**src/rtl/matmul_pkg.sv**
```systemverilog
// -----------------------------------------------------------------------------
// matmul_pkg
// Shared definitions for the NxN matrix multiply-accumulate block:
//   - state encodings and the state enum (IDLE / CALC / DONE)
//   - clog2(): index and accumulator width helper, usable in constant
//     expressions (parameter and localparam declarations)
// -----------------------------------------------------------------------------
package matmul_pkg;

  localparam logic [1:0] ST_IDLE_ENC = 2'd0;
  localparam logic [1:0] ST_CALC_ENC = 2'd1;
  localparam logic [1:0] ST_DONE_ENC = 2'd2;

  typedef enum logic [1:0] {
    IDLE = ST_IDLE_ENC,
    CALC = ST_CALC_ENC,
    DONE = ST_DONE_ENC
  } state_e;

  // Number of bits needed to index 'value' distinct items (ceil(log2(value))).
  function automatic int clog2(input int value);
    int w;
    w = 32'sd0;
    for (int v = value - 32'sd1; v > 32'sd0; v = v >>> 32'sd1) begin
      w = w + 32'sd1;
    end
    return w;
  endfunction

endpackage

```
**src/rtl/mac_unit.sv**
```systemverilog
// -----------------------------------------------------------------------------
// mac_unit
// Registered unsigned multiply-add with synchronous clear.
//   acc <= clr ? 0 : en ? (first ? 0 : acc) + a*b : acc
// 'first' restarts the running sum with the current product so a new dot
// product can begin on the same edge the previous one is retired.
// Ports:
//   clk   in   clock, rising edge
//   clr   in   synchronous clear of the accumulator (highest priority)
//   en    in   perform one multiply-accumulate this edge
//   first in   discard the previous sum (start of a new dot product)
//   a, b  in   ENTRY_SIZE-bit unsigned operands
//   acc   out  ACC_SIZE-bit registered running sum
// -----------------------------------------------------------------------------
module mac_unit #(
  parameter int ENTRY_SIZE = 5,
  parameter int ACC_SIZE   = 12
) (
  input  logic                  clk,
  input  logic                  clr,
  input  logic                  en,
  input  logic                  first,
  input  logic [ENTRY_SIZE-1:0] a,
  input  logic [ENTRY_SIZE-1:0] b,
  output logic [ACC_SIZE-1:0]   acc
);

  logic [2*ENTRY_SIZE-1:0] prod_s;
  logic [ACC_SIZE-1:0]     base_s;
  logic [ACC_SIZE-1:0]     acc_r;

  // Full-width product and the sum it is added onto.
  always_comb begin
    prod_s = (2*ENTRY_SIZE)'(a) * (2*ENTRY_SIZE)'(b);
    if (first) begin
      base_s = {ACC_SIZE{1'b0}};
    end else begin
      base_s = acc_r;
    end
  end

  // Accumulator register.
  always_ff @(posedge clk) begin
    if (clr) begin
      acc_r <= {ACC_SIZE{1'b0}};
    end else if (en) begin
      acc_r <= base_s + ACC_SIZE'(prod_s);
    end else begin
      acc_r <= acc_r;
    end
  end

  assign acc = acc_r;

endmodule

```
**src/rtl/matrix_mac_nxn.sv**
```systemverilog
// -----------------------------------------------------------------------------
// matrix_mac_nxn
// Unsigned NxN matrix multiply C = A * B using a single multiply-accumulate
// unit, one MAC per cycle, k innermost, then j, then i.
// Optional feature: define MATMUL_SAT_EN to saturate each result entry to
// 2^RESENTRY_SIZE-1; otherwise entries are the sum modulo 2^RESENTRY_SIZE.
// Ports:
//   clk      in   sole clock, rising edge
//   reset    in   synchronous, active-high reset
//   start    in   request a multiply (only sampled in IDLE)
//   matrixA  in   A row-major, A[0][0] in the MSBs
//   matrixB  in   B column-wise: slot [j][k] holds B[k][j], slot [0][0] in MSBs
//   busy     out  high while calculating
//   done     out  one-cycle pulse, matrixC valid
//   matrixC  out  C row-major, C[0][0] in the MSBs; held until next start
// Timing: start accepted on edge 0 -> N^3 MAC edges -> the last sum is
// retired into matrixC on edge N^3+1, which is also the edge entering DONE.
// -----------------------------------------------------------------------------
module matrix_mac_nxn
  import matmul_pkg::*;
#(
  parameter int N             = 3,
  parameter int ENTRY_SIZE    = 5,
  parameter int RESENTRY_SIZE = 9
) (
  input  logic                          clk,
  input  logic                          reset,
  input  logic                          start,
  input  logic [N*N*ENTRY_SIZE-1:0]     matrixA,
  input  logic [N*N*ENTRY_SIZE-1:0]     matrixB,
  output logic                          busy,
  output logic                          done,
  output logic [N*N*RESENTRY_SIZE-1:0]  matrixC
);

  localparam int IW       = clog2(N);
  localparam int ACC_SIZE = 2*ENTRY_SIZE + clog2(N);
  localparam int XW       = (ACC_SIZE > RESENTRY_SIZE) ? ACC_SIZE : RESENTRY_SIZE;

  localparam logic [IW-1:0] ZERO_IDX = {IW{1'b0}};
  localparam logic [IW-1:0] ONE_IDX  = IW'(1);
  localparam logic [IW-1:0] LAST_IDX = IW'(N - 1);

  state_e state_r;
  state_e state_nxt_s;

  logic [IW-1:0] i_r;
  logic [IW-1:0] j_r;
  logic [IW-1:0] k_r;
  logic [IW-1:0] wr_i_r;
  logic [IW-1:0] wr_j_r;
  logic          wr_pend_r;   // acc holds a finished C[wr_i][wr_j]
  logic          drain_r;     // all MACs issued, last sum still to retire

  logic [N*N*ENTRY_SIZE-1:0] a_cap_r;
  logic [N*N*ENTRY_SIZE-1:0] b_cap_r;

  logic [ENTRY_SIZE-1:0]    a_ent_s [N][N];
  logic [ENTRY_SIZE-1:0]    b_ent_s [N][N];
  logic [RESENTRY_SIZE-1:0] c_mat_r [N][N];

  logic [ENTRY_SIZE-1:0] op_a_s;
  logic [ENTRY_SIZE-1:0] op_b_s;
  logic [ACC_SIZE-1:0]   acc_s;
  logic                  mac_en_s;
  logic                  mac_first_s;
  logic                  mac_clr_s;

  logic busy_nxt_s;
  logic done_nxt_s;
  logic busy_r;
  logic done_r;

  // Reduce a finished dot product to the result entry width.
  function automatic logic [RESENTRY_SIZE-1:0] reduce_sum(input logic [ACC_SIZE-1:0] sum);
    logic [XW-1:0] wide;
    wide = XW'(sum);
`ifdef MATMUL_SAT_EN
    if (wide > XW'({RESENTRY_SIZE{1'b1}})) begin
      return {RESENTRY_SIZE{1'b1}};
    end else begin
      return wide[RESENTRY_SIZE-1:0];
    end
`else
    return wide[RESENTRY_SIZE-1:0];
`endif
  endfunction

  // Unpack captured operands and pack the result array (index 0 in the MSBs).
  for (genvar r = 0; r < N; r++) begin : g_row
    for (genvar c = 0; c < N; c++) begin : g_col
      assign a_ent_s[r][c] = a_cap_r[((N*N-1)-(r*N+c))*ENTRY_SIZE +: ENTRY_SIZE];
      assign b_ent_s[r][c] = b_cap_r[((N*N-1)-(r*N+c))*ENTRY_SIZE +: ENTRY_SIZE];
      assign matrixC[((N*N-1)-(r*N+c))*RESENTRY_SIZE +: RESENTRY_SIZE] = c_mat_r[r][c];
    end
  end

  // Operand select: A[i][k] and B[k][j] (stored in slot [j][k]).
  assign op_a_s = a_ent_s[i_r][k_r];
  assign op_b_s = b_ent_s[j_r][k_r];

  mac_unit #(
    .ENTRY_SIZE (ENTRY_SIZE),
    .ACC_SIZE   (ACC_SIZE)
  ) u_mac (
    .clk   (clk),
    .clr   (mac_clr_s),
    .en    (mac_en_s),
    .first (mac_first_s),
    .a     (op_a_s),
    .b     (op_b_s),
    .acc   (acc_s)
  );

  // MAC control: accumulate while issuing, hold the accumulator cleared otherwise.
  always_comb begin
    mac_en_s    = 1'b0;
    mac_clr_s   = 1'b1;
    mac_first_s = (k_r == ZERO_IDX);
    if (reset) begin
      mac_en_s  = 1'b0;
      mac_clr_s = 1'b1;
    end else if ((state_r == CALC) && !drain_r) begin
      mac_en_s  = 1'b1;
      mac_clr_s = 1'b0;
    end else begin
      mac_en_s  = 1'b0;
      mac_clr_s = 1'b1;
    end
  end

  // State register.
  always_ff @(posedge clk) begin
    if (reset) begin
      state_r <= IDLE;
    end else begin
      state_r <= state_nxt_s;
    end
  end

  // Next-state logic.
  always_comb begin
    state_nxt_s = state_r;
    case (state_r)
      IDLE: begin
        if (start) begin
          state_nxt_s = CALC;
        end else begin
          state_nxt_s = IDLE;
        end
      end
      CALC: begin
        if (drain_r) begin
          state_nxt_s = DONE;
        end else begin
          state_nxt_s = CALC;
        end
      end
      DONE:    state_nxt_s = IDLE;
      default: state_nxt_s = IDLE;
    endcase
  end

  // Output decode from the next state so busy/done can be registered.
  always_comb begin
    busy_nxt_s = 1'b0;
    done_nxt_s = 1'b0;
    case (state_nxt_s)
      IDLE: begin
        busy_nxt_s = 1'b0;
        done_nxt_s = 1'b0;
      end
      CALC: begin
        busy_nxt_s = 1'b1;
        done_nxt_s = 1'b0;
      end
      DONE: begin
        busy_nxt_s = 1'b0;
        done_nxt_s = 1'b1;
      end
      default: begin
        busy_nxt_s = 1'b0;
        done_nxt_s = 1'b0;
      end
    endcase
  end

  // Output registers.
  always_ff @(posedge clk) begin
    if (reset) begin
      busy_r <= 1'b0;
      done_r <= 1'b0;
    end else begin
      busy_r <= busy_nxt_s;
      done_r <= done_nxt_s;
    end
  end

  assign busy = busy_r;
  assign done = done_r;

  // Operand capture, loop counters and result write-back.
  always_ff @(posedge clk) begin
    if (reset) begin
      a_cap_r   <= {(N*N*ENTRY_SIZE){1'b0}};
      b_cap_r   <= {(N*N*ENTRY_SIZE){1'b0}};
      i_r       <= ZERO_IDX;
      j_r       <= ZERO_IDX;
      k_r       <= ZERO_IDX;
      wr_i_r    <= ZERO_IDX;
      wr_j_r    <= ZERO_IDX;
      wr_pend_r <= 1'b0;
      drain_r   <= 1'b0;
      for (int r = 0; r < N; r++) begin
        for (int c = 0; c < N; c++) begin
          c_mat_r[r][c] <= {RESENTRY_SIZE{1'b0}};
        end
      end
    end else begin
      case (state_r)
        IDLE: begin
          if (start) begin
            a_cap_r   <= matrixA;
            b_cap_r   <= matrixB;
            i_r       <= ZERO_IDX;
            j_r       <= ZERO_IDX;
            k_r       <= ZERO_IDX;
            wr_pend_r <= 1'b0;
            drain_r   <= 1'b0;
          end else begin
            drain_r   <= 1'b0;
          end
        end
        CALC: begin
          // The sum completed on the previous edge is retired now, while the
          // MAC restarts on the next element via 'first'.
          if (wr_pend_r) begin
            c_mat_r[wr_i_r][wr_j_r] <= reduce_sum(acc_s);
          end else begin
            c_mat_r[wr_i_r][wr_j_r] <= c_mat_r[wr_i_r][wr_j_r];
          end
          if (!drain_r) begin
            wr_pend_r <= (k_r == LAST_IDX);
            wr_i_r    <= i_r;
            wr_j_r    <= j_r;
            if (k_r != LAST_IDX) begin
              k_r <= k_r + ONE_IDX;
            end else begin
              k_r <= ZERO_IDX;
              if (j_r != LAST_IDX) begin
                j_r <= j_r + ONE_IDX;
              end else begin
                j_r <= ZERO_IDX;
                if (i_r != LAST_IDX) begin
                  i_r <= i_r + ONE_IDX;
                end else begin
                  i_r     <= ZERO_IDX;
                  drain_r <= 1'b1;
                end
              end
            end
          end else begin
            wr_pend_r <= 1'b0;
            drain_r   <= 1'b0;
          end
        end
        DONE: begin
          wr_pend_r <= 1'b0;
        end
        default: begin
          wr_pend_r <= 1'b0;
          drain_r   <= 1'b0;
        end
      endcase
    end
  end

endmodule

```
**config.mk**
```make
export PLATFORM = asap7
export DESIGN_NAME = matrix_mac_nxn
export DESIGN_NICKNAME = d
export VERILOG_FILES = /design/src/rtl/matmul_pkg.sv /design/src/rtl/mac_unit.sv /design/src/rtl/matrix_mac_nxn.sv
export SDC_FILE = /design/constraint.sdc
export NUM_CORES = 1
export LEC_CHECK = 0
export ABC_AREA = 1
export BUFFER_PORTS_ARGS = -buffer_cell BUFx2_ASAP7_75t_R
export CELL_PAD_IN_SITES_DETAIL_PLACEMENT = 1
export CELL_PAD_IN_SITES_GLOBAL_PLACEMENT = 2
export CORE_MARGIN = 2
export CORE_UTILIZATION = 30
export CORNER = TC
export DETAILED_ROUTE_END_ITERATION = 12
export GPL_TIMING_DRIVEN = 0
export MAX_ROUTING_LAYER = M5
export PLACE_DENSITY = 0.69
export SLEW_MARGIN = 20
export SYNTH_ARGS = -nofsm -noshare
export SYNTH_HDL_FRONTEND = slang
export SYNTH_SLANG_ARGS = --single-unit
```
**constraint.sdc**
```tcl
# times in ps, capacitances in fF
create_clock -name clk -period 1280 [get_ports clk]
set_input_delay 256 -clock clk [delete_from_list [all_inputs] [get_ports clk]]
set_output_delay 256 -clock clk [all_outputs]
set_load 10 [all_outputs]
```
# ---- Yosys cells after proc, flatten, opt, wreduce, memory -nomap -nowiden
# Memory sizes are Yosys's and may differ from the RTL's. A register that Yosys moved wholly into a read port is not among the register bits.
# Index checks and enable logic that the tools add are counted.
dict set report word_totals {
  ff_bits 118
  ramBits 81
  out_inout_bits 83
  elab_cells 170
  memories 1
}
dict set report op_classes {
  add_sub_neg 4
  mul 1
  magnitude_cmp 5
  n_eq_ne 12
  n_mux 90
  bitwise_logic 32
  reduce_logical 12
}
# memory depth word_bits rd rd_clocked_by_memory_dff wr line
set memory_table {}
lappend memory_table {c_mat_r 3 27 4 1 3 matrix_mac_nxn.sv:60} ;# logic [RESENTRY_SIZE-1:0] c_mat_r [N][N];
# cell n
set op_table {}
lappend op_table {{27-bit two-way mux} 4}
lappend op_table {{15-bit binary-select mux with 2-bit select} 2}
lappend op_table {{15-bit two-way mux} 4}
lappend op_table {{1-bit two-way mux} 48}
lappend op_table {{2-bit two-way mux} 14}
lappend op_table {{9-bit two-way mux} 3}
lappend op_table {{1-bit OR} 27}
lappend op_table {{27-bit OR reduction} 1}
lappend op_table {{5-bit binary-select mux with 2-bit select} 2}
lappend op_table {{5-bit two-way mux} 4}
lappend op_table {{9-bit binary-select mux with 2-bit select} 1}
lappend op_table {{9-bit demux with 2-bit select} 1}
lappend op_table {{2-bit case mux with 2 select lines} 4}
lappend op_table {{2-bit inequality test (second input constant)} 7}
lappend op_table {{12-bit by 10-bit adder with 12-bit output} 1}
lappend op_table {{3-bit greater-or-equal comparator (second input constant)} 4}
lappend op_table {{12-bit two-way mux} 1}
lappend op_table {{2-bit inverter with 3-bit output} 4}
lappend op_table {{5-bit by 5-bit multiplier with 10-bit output} 1}
lappend op_table {{2-bit by 1-bit adder with 2-bit output (second input constant)} 3}
lappend op_table {{2-bit == test (second input constant)} 3}
lappend op_table {{5-bit AND reduction} 1}
lappend op_table {{2-bit by 1-bit == test with 1-bit output (second input constant)} 2}
lappend op_table {{2-bit zero test} 2}
lappend op_table {{9 further kinds} 12}

# ---- Logic depth before layout (Yosys ltp)
# Gate-level depths: netlist of run 1.
dict set report logic_depth {
  ltp_word 9
  mapped_depth 24
  mapped_depth_nobuf 23
}

# ---- Modules after synthesis
# A second synthesis of run 1 with hierarchy kept.
dict set report unflattened {
  hier_cells 1549
  hier_area_um2 190.356
}
# module instances cells_each area_per_inst_um2
set modules_own_cells {}
lappend modules_own_cells {matrix_mac_nxn 1 1330 165.381}
lappend modules_own_cells {mac_unit 1 219 24.976}

# ---- Worst setup path before layout of run 1
# Ideal clock, no wire load.
dict set report synth_timing {
  path_type {flip-flop to flip-flop}
  start {register k_r[1]}
  end {register u_mac.acc_r[8] (netlist: u_mac.acc[8])}
  setup_time_ps 20.5
  arrival_ps 608.8
  setup_slack_ps 650.8
  path_stages_with_launch 24
  path_buffers 1
  synth_period_minus_slack_ps 629.2
  path_cell_list {DFFHQNx1 > BUFx6f > INVx5 > NOR2x2 > INVx5 > AO21x1 > AO21x1 > NAND2x1 > NOR2x2 > INVx2 > NOR2x1 > FAx1 > INVx1 > FAx1 > INVx1 > FAx1 > NOR2x1 > INVx1 > NAND2x1 > NOR2x1 > OA21x2 > XOR2x2 > AND2x2 > NOR2x1}
}
dict set report synth_via {
  elab_chain_len 6
  elab_cells_between_ends 11
}
# item line
set synth_rtl {}
lappend synth_rtl {{from (decl)} matrix_mac_nxn.sv:49} ;# logic [IW-1:0] k_r;
lappend synth_rtl {{from (signal assigned)} matrix_mac_nxn.sv:247} ;# k_r <= k_r + ONE_IDX;
lappend synth_rtl {{2-bit inverter with 3-bit output (not written as such)} {matrix_mac_nxn.sv:99, matrix_mac_nxn.sv:100}}
lappend synth_rtl {{5-bit binary-select mux with 2-bit select, on equally long branches} {matrix_mac_nxn.sv:99, matrix_mac_nxn.sv:100}}
lappend synth_rtl {{5-bit two-way mux, on equally long branches (2 in series)} {matrix_mac_nxn.sv:99, matrix_mac_nxn.sv:100}}
lappend synth_rtl {{5-bit by 5-bit multiplier with 10-bit output} mac_unit.sv:34} ;# prod_s = (2*ENTRY_SIZE)'(a) * (2*ENTRY_SIZE)'(b);
lappend synth_rtl {{12-bit by 10-bit adder with 12-bit output (*)} mac_unit.sv:47} ;# acc_r <= base_s + ACC_SIZE'(prod_s);
lappend synth_rtl {{to (signal assigned)} mac_unit.sv:45} ;# acc_r <= {ACC_SIZE{1'b0}};
lappend synth_rtl {{to (signal assigned)} mac_unit.sv:47}
lappend synth_rtl {{to (signal assigned)} mac_unit.sv:49} ;# acc_r <= acc_r;
lappend synth_rtl {{to (decl)} mac_unit.sv:30} ;# logic [ACC_SIZE-1:0] acc_r;
# Mark *: on every way between the ends. The rest lies on a longest branch, timed or not. The select of a mux whose other input is x is not followed.
# A chain may end at the register's enable or synchronous reset.

# ---- Worst setup path in the final report of run 1
# Ends and elaborated chain as after synthesis.

==> impl_results.md, run 1 <==
* Worst Path Max Fanout at 9
* Status: finished, final reports clean
* Clock network latency to the later pin of the worst-skew pair at 87 ps
* Peak VDD IR at 977.8 uV
* CP arrival at approximately 750 ps
* Clock Sink Count at 223
* Area of the die at 836.9 um2
* Clock-pin slew on the worst setup and hold paths at 16 ps
* # diodes at 0
* Number of global-route vias before repair at 12.99k
* Tightest Pin Transition at approximately 110 ps
* GR Util All Layers at 0.09545
* WP data required at between 1000 and 1500 ps
* Total wire length at a little over 5000 um
* Slowest cell on crit path: FAx1
* IO Port Bufs at between 150 and 200
* Max clock buf depth at 3
* CTS Hold Bufs at 0
* Post_cts resized at 0
* Syn Nets at 1637
* Cts bufs inserted at 16
* Slew HR at 0.6563
* Yosys warning total at 1
* Final period util at 0.5359
* Length of the first detailed-routing pass in iterations at 4
* Vias post-DR at 13.42k
* Post-synthesis sequential area ratio at 0.3487
* Largest net degree at the start of global routing at 21
* RSZ-0062 raised after global routing: false
* Mapped Area at 186.5 um2
* CP cell instances: BUFx6f -> INVx5 -> NOR2x2 -> INVx5 -> AO21x1 -> AO21x1 -> NAND2x1 -> NOR2x2 -> INVx2 -> NOR2x1 -> FAx1 -> INVx1 -> FAx1 -> INVx1 -> FAx1 -> NOR2x1 -> INVx1 -> NAND2x1 -> NOR2x1 -> OA21x2 -> XOR2x2 -> AND2x2 -> NOR2x1
* Drt wl/cell at 2.712 um
* NumNets Final at 1830
* M3 wire len at 2510 um
* Area leader, netlist: DFFHQNx1
* Count leader, synth: DFFHQNx1
* Synth unique cells at 41
* Top Ports at ~180
* Yosys top cell area share at 0.3487
* Post-Syn Instances at 1531
* Total gr overflow at 0
* Share of cells above drive strength 1 at 0.3428
* Max stage delay on crit path at ~79 ps
* Slack of the worst reg-to-reg path at 594 ps
* Area grow syn2layout at 13.10%
* WS Path Type: reg2reg
* Setup violators final at 0
* TritonCTS clock tree: built
* Most used DFF post-synth: DFFHQNx1
* Syn_area_per_cell at 0.1218 um2
* HP Class: reg2reg
* Filler cell count at 3598
* Vias per cell at 7.007
* Number of synthesized register bits at 223
* M4 wire length at 348 um
* Initial Util at 0.3055
* Root Buffer: BUFx8
* Max-cap violation count at 0
* FMAX at about 1.5 GHz
* Top cell by count, worst path: NOR2x1
* Number of remaining DRC errors at 0
* Final GP Congestion at 0.6283
* Asr flop ratio synth at 0
* Die Y at 28.93 um
* Nature of the critical path endpoint: flip-flop
* Remaining antenna violation count at 0
* Layout Skew at 9.057 ps
* Tmin final at 685.9 ps
* M2 wire length at about 2200 um
* Hold_ws at 64.80 ps
* Detailed Route Iter0 Violations at 187
* Final Hold Vio Count at 0
* Hpwl dp at 4255 um
* Core footprint at 610.3 um2
* Die width at 28.93 um
* Area contributors post-synth: DFFHQNx1 35%, OAI21x1 9.3%, OA21x2 8.8%, NAND2x1 8.1%, AO21x1 6.6%
* Final Max Slew Viols at 0
* Setup tns final at 0 ps
* CP startpoint kind: flip-flop
* Post-CTS setup buffer count at 0
* Htree depth at 1
* Most common library cells after synthesis: 223 x DFFHQNx1, 213 x INVx1, 172 x NAND2x1, 161 x OA21x2, 148 x OAI21x1
* PD cells at about 2800 nW/um2
* First-pass GRT wire length at around 7700 um
* Static Leak at 197.3 nW
* Site row count at 91
-- critical path: cells and delay by family (launching register included) --
family,cells,cell delay [ps]
flip-flops,1,54
AND/OR/NAND/NOR,9,186
AO/OA/AOI/OAI,3,77
XOR/XNOR,1,28
buffers and inverters,7,132
adder cells (fa/ha/maj),3,182
-- power by group --
group          total (W)  internal, W  switching (W)
logic           0.000169    0.0000666       0.000102
registers       0.000234     0.000226     0.00000833
clock network   0.000179     0.000100      0.0000786
-- layout by cell type, fill, tap and decap left out, types with 4 or more instances in the layout --
| master | instances |
|---|---|
| BUFx2 | 233 |
| DFFHQNx1 | 223 |
| INVx1 | 213 |
| NAND2x1 | 172 |
| OA21x2 | 161 |
| OAI21x1 | 148 |
| AO21x1 | 141 |
| NOR2x1 | 90 |
| AOI21x1 | 86 |
| OA211x2 | 42 |
| AND2x2 | 41 |
| AND3x1 | 26 |
| BUFx16f | 14 |
| FAx1 | 13 |
| NOR2x2 | 12 |
| BUFx3 | 11 |
| AND2x4 | 10 |
| INVx2 | 10 |
| NAND2x2 | 10 |
| BUFx6f | 8 |
| BUFx4f | 7 |
| XOR2x2 | 6 |
| INVx3 | 5 |
| AO22x1 | 5 |
| BUFx10 | 4 |
-- stage by stage --
step,power (W),instances,instance area [um2],worst slack [ps],util
final,0.0005816,1915,210.9,594.1,0.3455
after detailed placement,0.0004107,1888,204.5,589.3,0.3351
after floorplan,0.0003814,1531,186.5,650.8,-
after CTS,0.0005865,1915,210.9,589.0,0.3455
after global routing,0.0006002,1915,210.9,559.2,0.3455
after global placement,0.0004096,1888,204.5,593.7,0.3351
-- kinds of logic after synthesis --
logic type,count (synthesis),synth area share
AOI/OAI and AO/OA,592,0.3373
xor gates and xnor gates,11,0.009618
buffers and inverters,314,0.09758
DFF,223,0.3487
adders and majority gates,15,0.01564
and+or+nand+nor,376,0.1911
-- registers in the layout, indices dropped and copies added, names as in the netlist, named ones only --
name,count
wr_pend_r,1
busy,1
b_cap_r,45
u_mac.acc,9
c_mat_r,108
i_r,2
wr_j_r,2
k_r,2
j_r,2
state_r,1
wr_i_r,2
a_cap_r,45
drain_r,1
-- final cells by class --
type,instances,area (um2),area share
clock buffers,24,6.094,0.02890
flip-flops and latches,223,65.03,0.3084
inverters,230,10.50,0.04978
plain buffers,84,7.698,0.03650
multi-input cells,994,103.2,0.4896
well taps,182,5.307,0.02517
repair buffers,175,12.76,0.06050
clock inverters,3,0.2624,0.001244
-- per-layer routing --
metal,track usage,vias to the layer above,share of wire
M1,-,5334,-
M6,-,0,0
M7,-,-,0
M3,0.1533,447,0.48
M2,0.1673,7541,0.42
M4,0.02091,97,0.067
M5,0.01299,0,0.030
-- path summary, 6_finish.rpt --
| path | depth (start not counted) | end | start |
|---|---|---|---|
| min | 2 | c_mat_r[3][16] | c_mat_r[3][16] |
| min reg2reg | 2 | c_mat_r[3][16] | c_mat_r[3][16] |
| max | 23 | u_mac.acc[8] | k_r[1] |
| max reg2reg | 23 | u_mac.acc[8] | k_r[1] |
(Power assumes the default switching activity.)
==> run 2: changes to the inputs <==
Settings changed: PLACE_DENSITY 0.69 to 0.71.
Clock period 1280 ps to 570 ps, I/O delays scaled along.
==> run 2 against run 1 <==
Compared with the run above:
- critical endpoint unchanged
- largest power group unchanged
- clock power increased by 130%
- maximum frequency increased by 11%
- the flow now finishes with violations (setup timing)
- critical path depth decreased by 3
- first-iteration DRC count decreased by 8.0%
- combinational power increased to 2.6 times the previous value
- sequential power increased by 120%
- total power increased by 140%
- sequential cell count unchanged
- die area unchanged
- worst hold slack got worse by 16 ps
- largest cell class unchanged
- worst setup slack got worse by 640 ps
==> impl_results.md, run 2 (synthesized netlist as in run 1, its figures left out) <==
* M4 wire length at 364 um (+4.6%)
* NumNets Final at 1897 (+3.7%)
* Static Leak at 211.7 nW (+7.3%)
* # diodes at 0 (unchanged)
* Filler cell count at 3661 (+1.8%)
* Share of cells above drive strength 1 at 0.3798 (+0.03703)
* WP data required at 639 ps (-710 ps)
* Setup tns final at -90.03 ps (-90.03 ps)
* TritonCTS clock tree: built
* Die Y at 28.93 um (unchanged)
* Layout Skew at 8.948 ps (-0.1092 ps)
* Vias post-DR at 13.65k (+1.7%)
* Clock Sink Count at 223 (unchanged)
* CP startpoint kind: flip-flop
* Slack of the worst reg-to-reg path at -48 ps (-642 ps)
* Max-cap violation count at 0 (unchanged)
* First-pass GRT wire length at 7823 um (+2.1%)
* Top reg by flops: c_mat_r
* Final GP Congestion at 0.6325 (+0.67%)
* Drt wl/cell at 2.685 um (-0.99%)
* Number of remaining DRC errors at 0 (unchanged)
* FMAX at 1.617 GHz (+11%)
* M3 wire len at 2553 um (+1.7%)
* Top Ports at 176 (unchanged)
* Root Buffer: BUFx8
* Cts bufs inserted at 16 (unchanged)
* GR Util All Layers at 0.09717 (+0.001714)
* Number of global-route vias before repair at 13.16k (+1.3%)
* Clock network latency to the later pin of the worst-skew pair at 88 ps (about the same)
* Switching Fraction at 0.3303 (+0.005078)
* Area grow syn2layout at 17.55%
* Top Registers: c_mat_r x108, a_cap_r x45, b_cap_r x45
* PD cells at 6240 nW/um2 (+130%)
* Final period util at 1.085 (+0.5491)
* M2 wire length at 2245 um (+3.1%)
* Largest register FFs at 108 (unchanged)
* Non-filler cells, final at 1983 (+3.6%)
* Final Hold Vio Count at 0 (unchanged)
* Hpwl dp at 4246 um (-0.20%)
* WS Path Type: reg2reg
* Int Pwr at 0.0009158 W (+130%)
* Failing checks: setup timing
* IO Port Bufs at 175 (unchanged)
* Peak VDD IR at 1823 uV (+86%)
* HP Class: in2reg
* Clock power share at 0.302 (-0.005)
* Core footprint at 610.3 um2 (unchanged)
* Detailed Route Iter0 Violations at 172 (-8.0%)
* Clock-pin slew on the worst setup and hold paths at 17 ps (about the same)
* Total gr overflow at 0 (unchanged)
* Most common cell after layout, fill and taps aside: BUFx2
* Most frequent cells in the layout: 231 x BUFx2, 223 x DFFHQNx1, 202 x INVx1
* Post-layout util at 0.3592 (+0.01362)
* Tightest Pin Transition at 111.4 ps (+1.450 ps)
* Initial Util at 0.3055 (unchanged)
* Post-route setup slack at -48.42 ps (-642.5 ps)
* Htree depth at 1 (unchanged)
* Vias per cell at 6.881 (-1.8%)
* CP arrival at 688 ps (-67 ps)
* Nature of the critical path endpoint: flip-flop
* Length of the first detailed-routing pass in iterations at 4 (unchanged)
* Setup violators final at 3 (+3)
* Tmin final at 618.4 ps (-67.52 ps)
* Dpl cells at 1888 (unchanged)
* CTS Hold Bufs at 0 (unchanged)
* Site row count at 91 (unchanged)
* Final Max Slew Viols at 0 (unchanged)
* Die width at 28.93 um (unchanged)
* Worst Path Max Fanout at 6 (-3)
* Total wire length at 5324 um (+2.5%)
* Status: finished with violations
* Largest net degree at the start of global routing at 23 (+9.5%)
* Slew HR at 0.6517 (-0.004530)
* Sw Pwr at 0.0004517 W (+140%)
* Remaining antenna violation count at 0 (unchanged)
* Tot Pwr at 0.001368 W (+140%)
* RSZ-0062 raised after global routing: true
* Area of the die at 836.9 um2 (unchanged)
* Sequential Power Share at 0.383 (-0.019)
* Hold_ws at 48.65 ps (-16.15 ps)
* Max clock buf depth at 3 (unchanged)
* Combinational share of power at 0.315 (+0.024)
==> run 2: final cells by class <==
cell class	instances	area [um2]	share of cell area
plain buffers	84	8.004	0.03652
well taps	182	5.307	0.02421
inverters	230	10.72	0.04889
clock inverters	6	0.8456	0.003858
clock buffers	22	5.905	0.02694
multi-input cells	995	104.1	0.4751
flip-flops and latches	223	65.03	0.2967
repair buffers	241	19.26	0.08787
==> run 2: path summary, 6_finish.rpt <==
check,from,end,cells past startpoint
setup / recovery,i_r[0],u_mac.acc[8],20
hold / removal,matrixA[14],a_cap_r[14],2
hold reg to reg,c_mat_r[3][9],c_mat_r[3][9],2
setup reg to reg,i_r[0],u_mac.acc[8],20
==> run 2: power by group through the flow <==
stage	registers (W)	clock network, W	logic [W]
finish	0.000524	0.000413	0.000431
global placement	0.000539	0	0.000380
detailed placement	0.000539	0	0.000383
floorplan	0.000536	0	0.000320
global route	0.000525	0.000433	0.000452
CTS	0.000525	0.000419	0.000425
==> run 2: metal layers <==
| metal | track usage | share of wire | vias to the layer above |
|---|---|---|---|
| M7 | - | 0 | - |
| M6 | - | 0 | 0 |
| M5 | 0.01295 | 0.030 | 0 |
| M4 | 0.02376 | 0.068 | 96 |
| M3 | 0.1537 | 0.48 | 403 |
| M2 | 0.1710 | 0.42 | 7677 |
| M1 | - | - | 5470 |
==> run 2: timing repair <==
action | 4_1_cts | 5_1_grt
gates cloned | 1 | 0
gates resized for setup | 41 | 6
pin swaps | 45 | 17
setup buffers | 55 | 11
endpoints found under the setup margin | 4 | 4
==> run 2: critical path, cell delays in order (launching register included) <==
cell and delay (ps):
DFFHQNx1 66, BUFx6f 32, BUFx6f 20, AND3x1 15, OR3x1 32, AO21x1 29
NAND2x2 20, NOR2x1 17, FAx1 56, INVx1 17, FAx1 43, INVx1 19
FAx1 76, NOR2x1 27, INVx2 13, NAND2x1 16, NOR2x1 16, OA21x2 26
XOR2x2 28, AND2x2 21, NOR2x1 10
==> run 2: through the flow <==
stage | setup WS (ps) | cell area (um2)
after floorplan | -57.34 | 186.5
after global placement | -113.7 | 204.6
final | -48.42 | 219.2
after detailed placement | -118.3 | 204.6
after global routing | -83.19 | 219.2
after CTS | -58.78 | 217.9
==> run 3: changes to the inputs <==
Settings changed: ABC_AREA 1 to unset, SYNTH_HIERARCHICAL set to 1, SYNTH_MINIMUM_KEEP_SIZE set to 0.
==> run 3 against run 2 <==
Compared with the run above:
- the flow still finishes with violations (setup timing)
- clock power decreased by 5.1%
- worst setup slack got worse by 14 ps
- via count decreased by 4.1%
- sequential power decreased by 1%
- global-route usage increased by 0.11 points
- utilization decreased by 0.72 points
- synthesized cell count decreased by 10%
- routed wire length decreased by 4.6%
- critical path type unchanged
- largest power group unchanged
==> impl_results.md, run 3 <==
* HP Class: in2reg
* Site row count at 88 (-3.3%)
* Final Hold Vio Count at 0 (unchanged)
* Static Leak at 196.8 nW (-7.1%)
* Core footprint at 571.0 um2 (-6.5%)
* Dpl cells at 1724 (-8.7%)
* NumNets Final at 1691 (-11%)
* Switching Fraction at 0.2711 (-0.05917)
* Tmin final at 632.7 ps (+14.25 ps)
* Layout Skew at 8.247 ps (-0.7013 ps)
* Vias post-DR at 13.09k (-4.1%)
* Tot Pwr at 0.001113 W (-19%)
* GR Util All Layers at 0.09828 (+0.001114)
* Post-route setup slack at -62.67 ps (-14.25 ps)
* Top reg by flops: c_mat_r
* Clock power share at 0.352 (+0.050)
* WS Path Type: reg2reg
* First-pass GRT wire length at 7530 um (-3.7%)
* Hold_ws at 59.79 ps (+11.14 ps)
* TritonCTS clock tree: built
* Tightest Pin Transition at 140.3 ps (+28.86 ps)
* Total wire length at 5080 um (-4.6%)
* Drt wl/cell at 2.872 um (+7.0%)
* Yosys warning total at 33 (+32)
* Post-Syn Instances at 1373 (-10%)
* Top Ports at 176 (unchanged)
* FMAX at 1.581 GHz (-2.3%)
* Sequential Power Share at 0.465 (+0.082)
* Slew HR at 0.5615 (-0.09020)
* Int Pwr at 0.0008114 W (-11%)
* Slowest cell on crit path: DFFHQNx1
* Setup tns final at -231.0 ps (-140.9 ps)
* Combinational share of power at 0.183 (-0.132)
* Clock Sink Count at 223 (unchanged)
* IO Port Bufs at 175 (unchanged)
* Non-filler cells, final at 1769 (-11%)
* Most common cell after layout, fill and taps aside: BUFx2
* Total gr overflow at 0 (unchanged)
* Top cell by count, worst path: FAx1
* DP Worst Slack at -112.8 ps (+5.464 ps)
* Final Max Slew Viols at 0 (unchanged)
* Mapped Area at 174.2 um2 (-6.6%)
* Initial Util at 0.3052 (-0.0003607)
* Area grow syn2layout at 15.33%
* Detailed Route Iter0 Violations at 307 (+78%)
* Syn_area_per_cell at 0.1269 um2 (+4.2%)
* Remaining antenna violation count at 0 (unchanged)
* CP startpoint kind: flip-flop
* Max-cap violation count at 0 (unchanged)
* Worst Path Buf+Inv at 4 (-1)
* Largest register FFs at 108 (unchanged)
* Largest net degree at the start of global routing at 22 (-4.3%)
* WP data required at 644 ps (+5 ps)
* Vias per cell at 7.398 (+7.5%)
* CP arrival at 707 ps (+19 ps)
* PD cells at 5541 nW/um2 (-11%)
* Hpwl dp at 3931 um (-7.4%)
* Die width at 28.10 um (-2.9%)
* Failing checks: setup timing
* Number of global-route vias before repair at 12.52k (-4.9%)
* Max clock buf depth at 3 (unchanged)
* Final period util at 1.110 (+0.02501)
* # diodes at 0 (unchanged)
* Root Buffer: BUFx8
* Area of the die at 789.6 um2 (-5.7%)
* Max stage delay on crit path at 67 ps (-9 ps)
* Status: finished with violations
* Worst Path Max Fanout at 4 (-2)
* Share of cells above drive strength 1 at 0.3992 (+0.01946)
* Sw Pwr at 0.0003019 W (-33%)
* Clock network latency to the later pin of the worst-skew pair at 84 ps (-4 ps)
* Die Y at 28.10 um (-2.9%)
* Htree depth at 1 (unchanged)
* RSZ-0062 raised after global routing: true
* CTS Hold Bufs at 0 (unchanged)
* Length of the first detailed-routing pass in iterations at 4 (unchanged)
* Number of remaining DRC errors at 0 (unchanged)
* CP cell instances: INVx2 -> BUFx6f -> OA211x2 -> AO21x1 -> AO32x1 -> AO21x2 -> AND2x4 -> FAx1 -> XOR2x2 -> FAx1 -> INVx1 -> FAx1 -> BUFx3 -> AO22x1 -> OA222x2 -> OA22x2 -> XNOR2x2 -> OA211x2
* Cts bufs inserted at 15 (-1)
* Peak VDD IR at 1838 uV (+0.82%)
* Final GP Congestion at 0.6361 (+0.57%)
* Nature of the critical path endpoint: flip-flop
* Setup violators final at 5 (+2)
* Top delay family on crit path: compound AO/OA/AOI/OAI gates
* Syn Nets at 1479 (-9.7%)
* Top Registers: c_mat_r x108, a_cap_r x45, b_cap_r x45
* Most frequent cells in the layout: 235 x BUFx2, 222 x DFFHQNx1, 165 x NAND2x1
* Clock-pin slew on the worst setup and hold paths at 19 ps (+2 ps)
[run 3: cell type report]
| class | count | area [um2] |
|---|---|---|
| Timing Repair Buffer | 195 | 14.51 |
| Buffer | 91 | 8.048 |
| Fill cell | 3334 | 370.0 |
| Clock buffer | 25 | 6.094 |
| Tap cell | 176 | 5.132 |
| Multi-Input combinational cell | 898 | 94.89 |
| Sequential cell | 223 | 65.04 |
| Inverter | 161 | 7.232 |
[run 3: what timing repair did]
action,4_1_cts,5_1_grt
setup buffers,19,1
resized for setup,13,0
pin swaps,10,7
setup endpoints to repair,6,5
[run 3: power groups by stage]
stage	sequential, W	clock, W	combinational (W)
2_1_floorplan	0.000529	0	0.000161
3_3_place_gp	0.000533	0	0.000199
3_5_place_dp	0.000533	0	0.000200
4_1_cts	0.000519	0.000398	0.000204
5_1_grt	0.000518	0.000412	0.000214
6_report	0.000518	0.000392	0.000203
[run 3: final timing paths]
path / start / slack, ps / depth (start not counted) / end
hold reg to reg: c_mat_r[1][22] / 63 / 2 / c_mat_r[1][22]
setup / recovery: j_r[0] / -63 / 18 / u_mac/acc[8]
setup reg to reg: j_r[0] / -63 / 18 / u_mac/acc[8]
hold / removal: matrixA[32] / 60 / 2 / a_cap_r[32]
[run 3: metrics by stage]
step	cell area, um2	utilization
global route	200.9	0.3519
floorplan	174.8	-
detailed placement	192.7	0.3376
global placement	192.7	0.3376
finish	200.9	0.3519
CTS	200.9	0.3518
[run 3: routing by layer]
metal | routed length [um] | vias to the layer above | track usage
M1 | - | 5056 | -
M2 | 2172 | 7420 | 0.1763
M3 | 2370 | 499 | 0.1510
M4 | 387 | 112 | 0.02446
M5 | 149 | 0 | 0.01472
M6 | 0 | 0 | -
M7 | 0 | - | -
